File: src/rtl/mc_maindec_ext.sv
// Multicycle MIPS main control FSM with optional extended opcodes,
// variable-latency memory handshake, illegal-opcode detection and retire pulse.
// Outputs are combinational from state, op and memrdy.
module mc_maindec_ext #(
    parameter bit EXT_OPS  = 1'b1,
    parameter bit MEM_WAIT = 1'b1
) (
    input  logic       clk,
    input  logic       reset,
    input  logic [5:0] op,
    input  logic       memrdy,
    output logic       pcwrite,
    output logic       memwrite,
    output logic       irwrite,
    output logic       regwrite,
    output logic       alusrca,
    output logic       branch,
    output logic       bne,
    output logic       iord,
    output logic       memtoreg,
    output logic       regdst,
    output logic       zeroext,
    output logic       link,
    output logic       memreq,
    output logic [1:0] alusrcb,
    output logic [1:0] pcsrc,
    output logic [2:0] aluop,
    output logic       instret,
    output logic       illegal,
    output logic [3:0] state
);

    localparam int unsigned STATE_W = 4;

    typedef enum logic [STATE_W-1:0] {
        S_FETCH   = 4'd0,
        S_DECODE  = 4'd1,
        S_MEMADR  = 4'd2,
        S_MEMRD   = 4'd3,
        S_MEMWB   = 4'd4,
        S_MEMWR   = 4'd5,
        S_RTYPEEX = 4'd6,
        S_RTYPEWB = 4'd7,
        S_BEQEX   = 4'd8,
        S_IMMEX   = 4'd9,
        S_IMMWB   = 4'd10,
        S_JEX     = 4'd11,
        S_BNEEX   = 4'd12,
        S_JALEX   = 4'd13
    } state_t;

    localparam logic [5:0] OP_RTYPE = 6'b000000;
    localparam logic [5:0] OP_J     = 6'b000010;
    localparam logic [5:0] OP_JAL   = 6'b000011;
    localparam logic [5:0] OP_BEQ   = 6'b000100;
    localparam logic [5:0] OP_BNE   = 6'b000101;
    localparam logic [5:0] OP_ADDI  = 6'b001000;
    localparam logic [5:0] OP_SLTI  = 6'b001010;
    localparam logic [5:0] OP_ANDI  = 6'b001100;
    localparam logic [5:0] OP_ORI   = 6'b001101;
    localparam logic [5:0] OP_LW    = 6'b100011;
    localparam logic [5:0] OP_SW    = 6'b101011;

    state_t cur_state;
    state_t nxt_state;
    logic   eff_rdy;

    // Memory completion as seen by the FSM; without handshake every access is single-cycle
    assign eff_rdy = MEM_WAIT ? memrdy : 1'b1;
    assign state   = cur_state;

    // State register with synchronous reset to FETCH
    always_ff @(posedge clk) begin
        if (reset) begin
            cur_state <= S_FETCH;
        end else begin
            cur_state <= nxt_state;
        end
    end

    // Next-state and control output decode
    always_comb begin
        nxt_state = S_FETCH;
        pcwrite   = 1'b0;
        memwrite  = 1'b0;
        irwrite   = 1'b0;
        regwrite  = 1'b0;
        alusrca   = 1'b0;
        branch    = 1'b0;
        bne       = 1'b0;
        iord      = 1'b0;
        memtoreg  = 1'b0;
        regdst    = 1'b0;
        zeroext   = 1'b0;
        link      = 1'b0;
        memreq    = 1'b0;
        alusrcb   = 2'b00;
        pcsrc     = 2'b00;
        aluop     = 3'b000;
        instret   = 1'b0;
        illegal   = 1'b0;

        case (cur_state)
            S_FETCH: begin
                memreq    = 1'b1;
                alusrcb   = 2'b01;
                irwrite   = eff_rdy;
                pcwrite   = eff_rdy;
                nxt_state = eff_rdy ? S_DECODE : S_FETCH;
            end
            S_DECODE: begin
                alusrcb = 2'b11;
                case (op)
                    OP_LW, OP_SW:            nxt_state = S_MEMADR;
                    OP_RTYPE:                nxt_state = S_RTYPEEX;
                    OP_BEQ:                  nxt_state = S_BEQEX;
                    OP_ADDI:                 nxt_state = S_IMMEX;
                    OP_J:                    nxt_state = S_JEX;
                    OP_ANDI, OP_ORI, OP_SLTI: begin
                        nxt_state = EXT_OPS ? S_IMMEX : S_FETCH;
                        illegal   = !EXT_OPS;
                    end
                    OP_BNE: begin
                        nxt_state = EXT_OPS ? S_BNEEX : S_FETCH;
                        illegal   = !EXT_OPS;
                    end
                    OP_JAL: begin
                        nxt_state = EXT_OPS ? S_JALEX : S_FETCH;
                        illegal   = !EXT_OPS;
                    end
                    default: begin
                        nxt_state = S_FETCH;
                        illegal   = 1'b1;
                    end
                endcase
            end
            S_MEMADR: begin
                alusrca = 1'b1;
                alusrcb = 2'b10;
                if (op == OP_LW) begin
                    nxt_state = S_MEMRD;
                end else if (op == OP_SW) begin
                    nxt_state = S_MEMWR;
                end else begin
                    nxt_state = S_FETCH;
                end
            end
            S_MEMRD: begin
                memreq    = 1'b1;
                iord      = 1'b1;
                nxt_state = eff_rdy ? S_MEMWB : S_MEMRD;
            end
            S_MEMWB: begin
                regwrite = 1'b1;
                memtoreg = 1'b1;
                instret  = 1'b1;
            end
            S_MEMWR: begin
                memreq    = 1'b1;
                memwrite  = 1'b1;
                iord      = 1'b1;
                instret   = eff_rdy;
                nxt_state = eff_rdy ? S_FETCH : S_MEMWR;
            end
            S_RTYPEEX: begin
                alusrca   = 1'b1;
                aluop     = 3'b010;
                nxt_state = S_RTYPEWB;
            end
            S_RTYPEWB: begin
                regwrite = 1'b1;
                regdst   = 1'b1;
                instret  = 1'b1;
            end
            S_BEQEX: begin
                alusrca = 1'b1;
                aluop   = 3'b001;
                branch  = 1'b1;
                pcsrc   = 2'b01;
                instret = 1'b1;
            end
            S_BNEEX: begin
                alusrca = 1'b1;
                aluop   = 3'b001;
                bne     = 1'b1;
                pcsrc   = 2'b01;
                instret = 1'b1;
            end
            S_IMMEX: begin
                alusrca   = 1'b1;
                alusrcb   = 2'b10;
                nxt_state = S_IMMWB;
                // op is still held in the IR, so it selects the ALU function here
                case (op)
                    OP_ANDI: begin
                        aluop   = 3'b011;
                        zeroext = 1'b1;
                    end
                    OP_ORI: begin
                        aluop   = 3'b100;
                        zeroext = 1'b1;
                    end
                    OP_SLTI: aluop = 3'b101;
                    default: aluop = 3'b000;
                endcase
            end
            S_IMMWB: begin
                regwrite = 1'b1;
                instret  = 1'b1;
            end
            S_JEX: begin
                pcwrite = 1'b1;
                pcsrc   = 2'b10;
                instret = 1'b1;
            end
            S_JALEX: begin
                pcwrite  = 1'b1;
                pcsrc    = 2'b10;
                regwrite = 1'b1;
                link     = 1'b1;
                instret  = 1'b1;
            end
            default: nxt_state = S_FETCH;
        endcase

        // Reset suppresses every side effect so an aborted instruction leaves no trace
        if (reset) begin
            memreq   = 1'b0;
            memwrite = 1'b0;
            regwrite = 1'b0;
            pcwrite  = 1'b0;
            irwrite  = 1'b0;
            instret  = 1'b0;
            illegal  = 1'b0;
        end
    end

endmodule

File: config.mk
export PLATFORM = asap7
export DESIGN_NAME = mc_maindec_ext
export DESIGN_NICKNAME = d
export VERILOG_FILES = /design/src/rtl/mc_maindec_ext.sv
export SDC_FILE = /design/constraint.sdc
export NUM_CORES = 1
export LEC_CHECK = 0
export BUFFER_PORTS_ARGS = -buffer_cell BUFx4_ASAP7_75t_R
export CAP_MARGIN = 20
export CORE_ASPECT_RATIO = 0.9
export CORE_MARGIN = 0.75
export CORE_UTILIZATION = 54
export CORNER = TC
export CTS_CLUSTER_DIAMETER = 30
export DETAILED_ROUTE_END_ITERATION = 10
export PLACE_DENSITY = 0.86
export SYNTH_ARGS = -nofsm -noshare
export SYNTH_HDL_FRONTEND = slang
export SYNTH_SLANG_ARGS = --single-unit
export TNS_END_PERCENT = 10
File: constraint.sdc
# times in ps, capacitances in fF
create_clock -name clk -period 340 [get_ports clk]
set_input_delay 34 -clock clk [delete_from_list [all_inputs] [get_ports clk]]
set_output_delay 34 -clock clk [all_outputs]
set_load 2 [all_outputs]
Yosys cells after proc, flatten, opt, wreduce, memory -nomap -nowiden
Index checks and enable logic that the tools add are counted.
W data, S select, Z words.
Storage, ports and cells
  register bits: 4
  input port bits: 9
  output and inout port bits: 26
  logic and storage cells: 73
Cells by class
  equality and inequality tests: 23
  muxes and demuxes: 35
  reductions and logical operators: 14
Operator list (number)
  $pmux W4 S7: 2
  $eq A4 B4 Y1 const B: 6
  $eq A6 B4 Y1 const B: 4
  $mux W1: 23
  $pmux W3 S3: 2
  $eq A4 B3 Y1 const B: 4
  $eq A6 B2 Y1 const B: 2
  $eq A6 B3 Y1 const B: 2
  $eq A6 B6 Y1 const B: 2
  $mux W3: 4
  $reduce_or A2 Y1: 6
  $reduce_or A11 Y1: 1
  $eq A4 B2 Y1 const B: 2
  $reduce_or A4 Y1: 2
  $reduce_or A7 Y1: 1
  $logic_not A6 Y1: 1
  $pmux W2 S3: 1
  $reduce_or A5 Y1: 1
  $eq A4 B1 Y1 const B: 1
  $logic_not A4 Y1: 1
  $pmux W1 S2: 2
  $pmux W2 S2: 1
  $reduce_or A3 Y1: 1

Logic depth before layout (Yosys ltp)
  depth after elaboration: 5
  gate-level depth with buffers: 6
  mapped depth without buffers: 5

Worst setup path after synthesis
No wires, ideal clock.
  path kind: register -> output
  start point: register cur_state[1], in the netlist state[1]
  end point: output port pcwrite
  arrival: 204.1 ps
  data required time: 306.0 ps
  slack: 101.9 ps
  stages on the path, launching flop included: 5
  path buffers: 1
  cell sequence: DFFHQNx1 -> BUFx2 -> XOR2x2 -> AND3x1 -> AO21x1
On the way
  cells in the longest elaborated chain, start to end: 4
  elaborated cells between the ends (all ways): 6
  classes of those cells: eq/ne: 2; mux: 2; reduce/logical: 2
Ends and longest elaborated chain
  start: declaration: line 64  | state_t cur_state;
  start signal: assignment: line 77  | cur_state <= nxt_state;
  $eq A4 B4 Y1: line 103  | case (cur_state)
  $reduce_or A2 Y1 (no source line)
  $pmux W1 S2 (*): line 103
  $mux W1 (*): line 227  | if (reset) begin
  end: declaration: line 12  | output logic pcwrite,
Every way passes the cells marked *; elsewhere a longest branch is shown, timed or not.

Final worst setup path
  start point: register cur_state[1], in the netlist state[1]
  end point: output port regwrite
On the way
  cells in the longest elaborated chain, start to end: 4
  elaborated cells between the ends (all ways): 7
  classes of those cells: eq/ne: 4; mux: 2; reduce/logical: 1
Ends and longest elaborated chain
  $eq A4 B4 Y1 / $eq A4 B3 Y1 (equally long branches): line 103
  $reduce_or A4 Y1 (no source line) (*)
  $mux W1 (*): line 103
  $mux W1 (*): line 227
  end: declaration: line 15  | output logic regwrite,
Marked as above.

==> results.cfg <==
[sta]
tightest_slew_ps = 111
clock.fmax_mhz = 3080
period_share_pct = 95.6
setup_tns_ps = 0
slew_headroom_pct = 65.2
hold_viol = 0
timing.hold.ws_ps = 44.4
setup_slack_ps = 14.8
period_needed_ps = 325
drv_slew = 0
final-setup-viol-count = 0
skew_ps = 1.36
rsz0062_at_grt = false

[synth]
syn_area_um2 = 11.7
synthSimpleGateAreaFrac_pct = 43.2
ys_seq_elements = 4
synthFlopType = DFFHQNx1
synth_top_area_cell = AND3x1
synth_xor_xnor_area_share_pct = 2.74
synth_fa_ha_area_share_pct = 0
ys_seq_area_share_pct = 9.96
synth_comb_area_leader = simple AND/OR/NAND/NOR gates
synth_compound_area_share_pct = 30.6
synth-async-reset-ratio_pct = 0
synth_top_area_share_pct = 12.0
synthesis.nets = 129
ys_types = 26
yosysWarnings = 1
synthTopCellsByArea = AND3x1, DFFHQNx1, AND2x2
synth_cells = 120
syn_area_per_cell_um2 = 0.0976

[die]
dieHeight_um = 5.92
core_um2 = 21.0
die_w_um = 6.41
dieArea_um2 = 37.9
io_pins = 35
std_cell_rows = 16
initial_core_util_pct = 55.8

[final_layout]
instances_no_fill = 182
diodes = 0
syn2layout_area_growth_pct = 34.4
largest_reg_flops = 4
drive_gt1_share_pct = 51.3
final_core_util_pct = 74.9
fillerInstances = 126
final_cell_area_um2 = 15.7
nNetsFinal = 161

[route]
via_per_inst = 6.87
final_antenna_net_count = 0
wl_m2_um = 100
postRouteWirelength_um = 284
drc = 0
dr.pass1.iters = 2
wl_per_cell_um = 1.56
m4RoutedLength_um = 29
drt_iter0_drc = 36
wl_m3_um = 145
dr.max_layer_used = M5
vias = 1251

[clocking]
clock_sinks = 4
clock_latency_ps = 34
cts_hold_buf = 0
ctsRootBufferMaster = BUFx2
cts_resized = 0
clock_path_buffers = 2
post-cts-setup-buffer-count = 0
path_clk_slew_ps = 11
cts_tree = built
cts_buffers = 3
htreeDepth = 1

[setup_path]
crit_buf_inv = 2
worst-setup-path-type = flop to output pin
reg2reg_slack_ps = 68
crit_path_cell_trace = INVx2 -> AND2x2 -> OR3x1 -> AO21x1 -> AOI21x1 -> BUFx4
cp-start-kind = flop
cp.required_ps = 306
critical_path_arrival_ps = 291
slowest_stage = DFFHQNx1
worstPathMaxFanout = 13
path_delay_family = flip-flops
end_kind = output pin
worst_path_largest_cell_delay_ps = 96

[power]
totalPowerFinal_mw = 0.0546
vdd_ir_drop_max_mv = 1.91
leakage_nw = 18.4
powerDensity_nw_per_um2 = 3470

[run]
drv_cap = 0

[placed_design]
dp.cells = 179
dp_slack_ps = 58.2
dpl.hpwl_um = 228
io_buffers = 34
gp_congestion = 0.544
placed_area_um2 = 15.5

[worst_hold_path]
hold_class = primary input to flop

[global_routing]
grt_max_degree = 21
grt_pass1_vias = 1175
grt_pass1_wl_um = 470
track_usage_pct = 9.33
overflow = 0

[outcome]
status = finished clean
==> path summary, 6_finish.rpt <==
path             from        to  cells past startpoint
max          state[1]  regwrite                      6
min             reset  state[3]                      3
max reg2reg  state[1]  state[1]                      5
min reg2reg  state[2]  state[3]                      2
==> layout by cell type, fill, tap and decap left out <==
cell type / instances
AND4x1: 4
OR3x1: 6
INVx2: 4
AOI21x1: 3
NAND2x2: 1
AND5x1: 2
XOR2x2: 2
OAI21x1: 2
AND2x2: 13
OR4x1: 2
AO32x1: 2
INVx1: 9
OR5x1: 1
OR2x2: 2
AO21x1: 13
OA21x2: 11
AO22x1: 1
BUFx3: 4
DFFHQNx1: 4
AOI22x1: 1
BUFx2: 3
OR3x2: 1
BUFx4: 34
OA211x2: 2
NAND2x1: 1
NOR2x1: 6
AND3x1: 16
==> cell usage after synthesis, types with 3 or more instances <==
cell type / instances
NOR2x1: 6
DFFHQNx1: 4
BUFx2: 9
OA21x2: 11
AND3x1: 16
AOI21x1: 3
INVx2: 4
AO21x1: 13
AND2x2: 13
OR3x1: 6
AND4x1: 4
INVx1: 9
==> kinds of logic after synthesis <==
family / after synthesis
buffers and inverters: 24
xor gates and xnor gates: 2
AOI/OAI and AO/OA: 35
DFF: 4
and+or+nand+nor: 55
==> worst register-to-register path: stages (launching register included) <==
cell      delay, ps
DFFHQNx1         96
NAND2x2          26
OR3x2            47
OR5x1            52
AOI22x1          17
OA21x2           23
==> cell type report <==
type | count | area (um^2) | area share [%]
Multi-Input combinational cell | 92 | 8.97 | 57.0
Tap cell | 32 | 0.933 | 5.93
Timing Repair Buffer | 38 | 3.82 | 24.3
Clock buffer | 3 | 0.219 | 1.39
Inverter | 13 | 0.627 | 3.99
Sequential cell | 4 | 1.17 | 7.41
==> routing by layer <==
metal  vias to the layer above  track usage [%]
M1                         483                -
M2                         645             20.3
M3                         100             20.1
M4                          23             1.99
M5                           0             2.58
M6                           0                0
M7                           -                0
==> power by group <==
group / switching (mW) / internal, mW
Combinational: 0.0119 / 0.0125
Clock: 0.00587 / 0.00888
Sequential: 0.000950 / 0.0145
(Power assumes the default switching activity.)
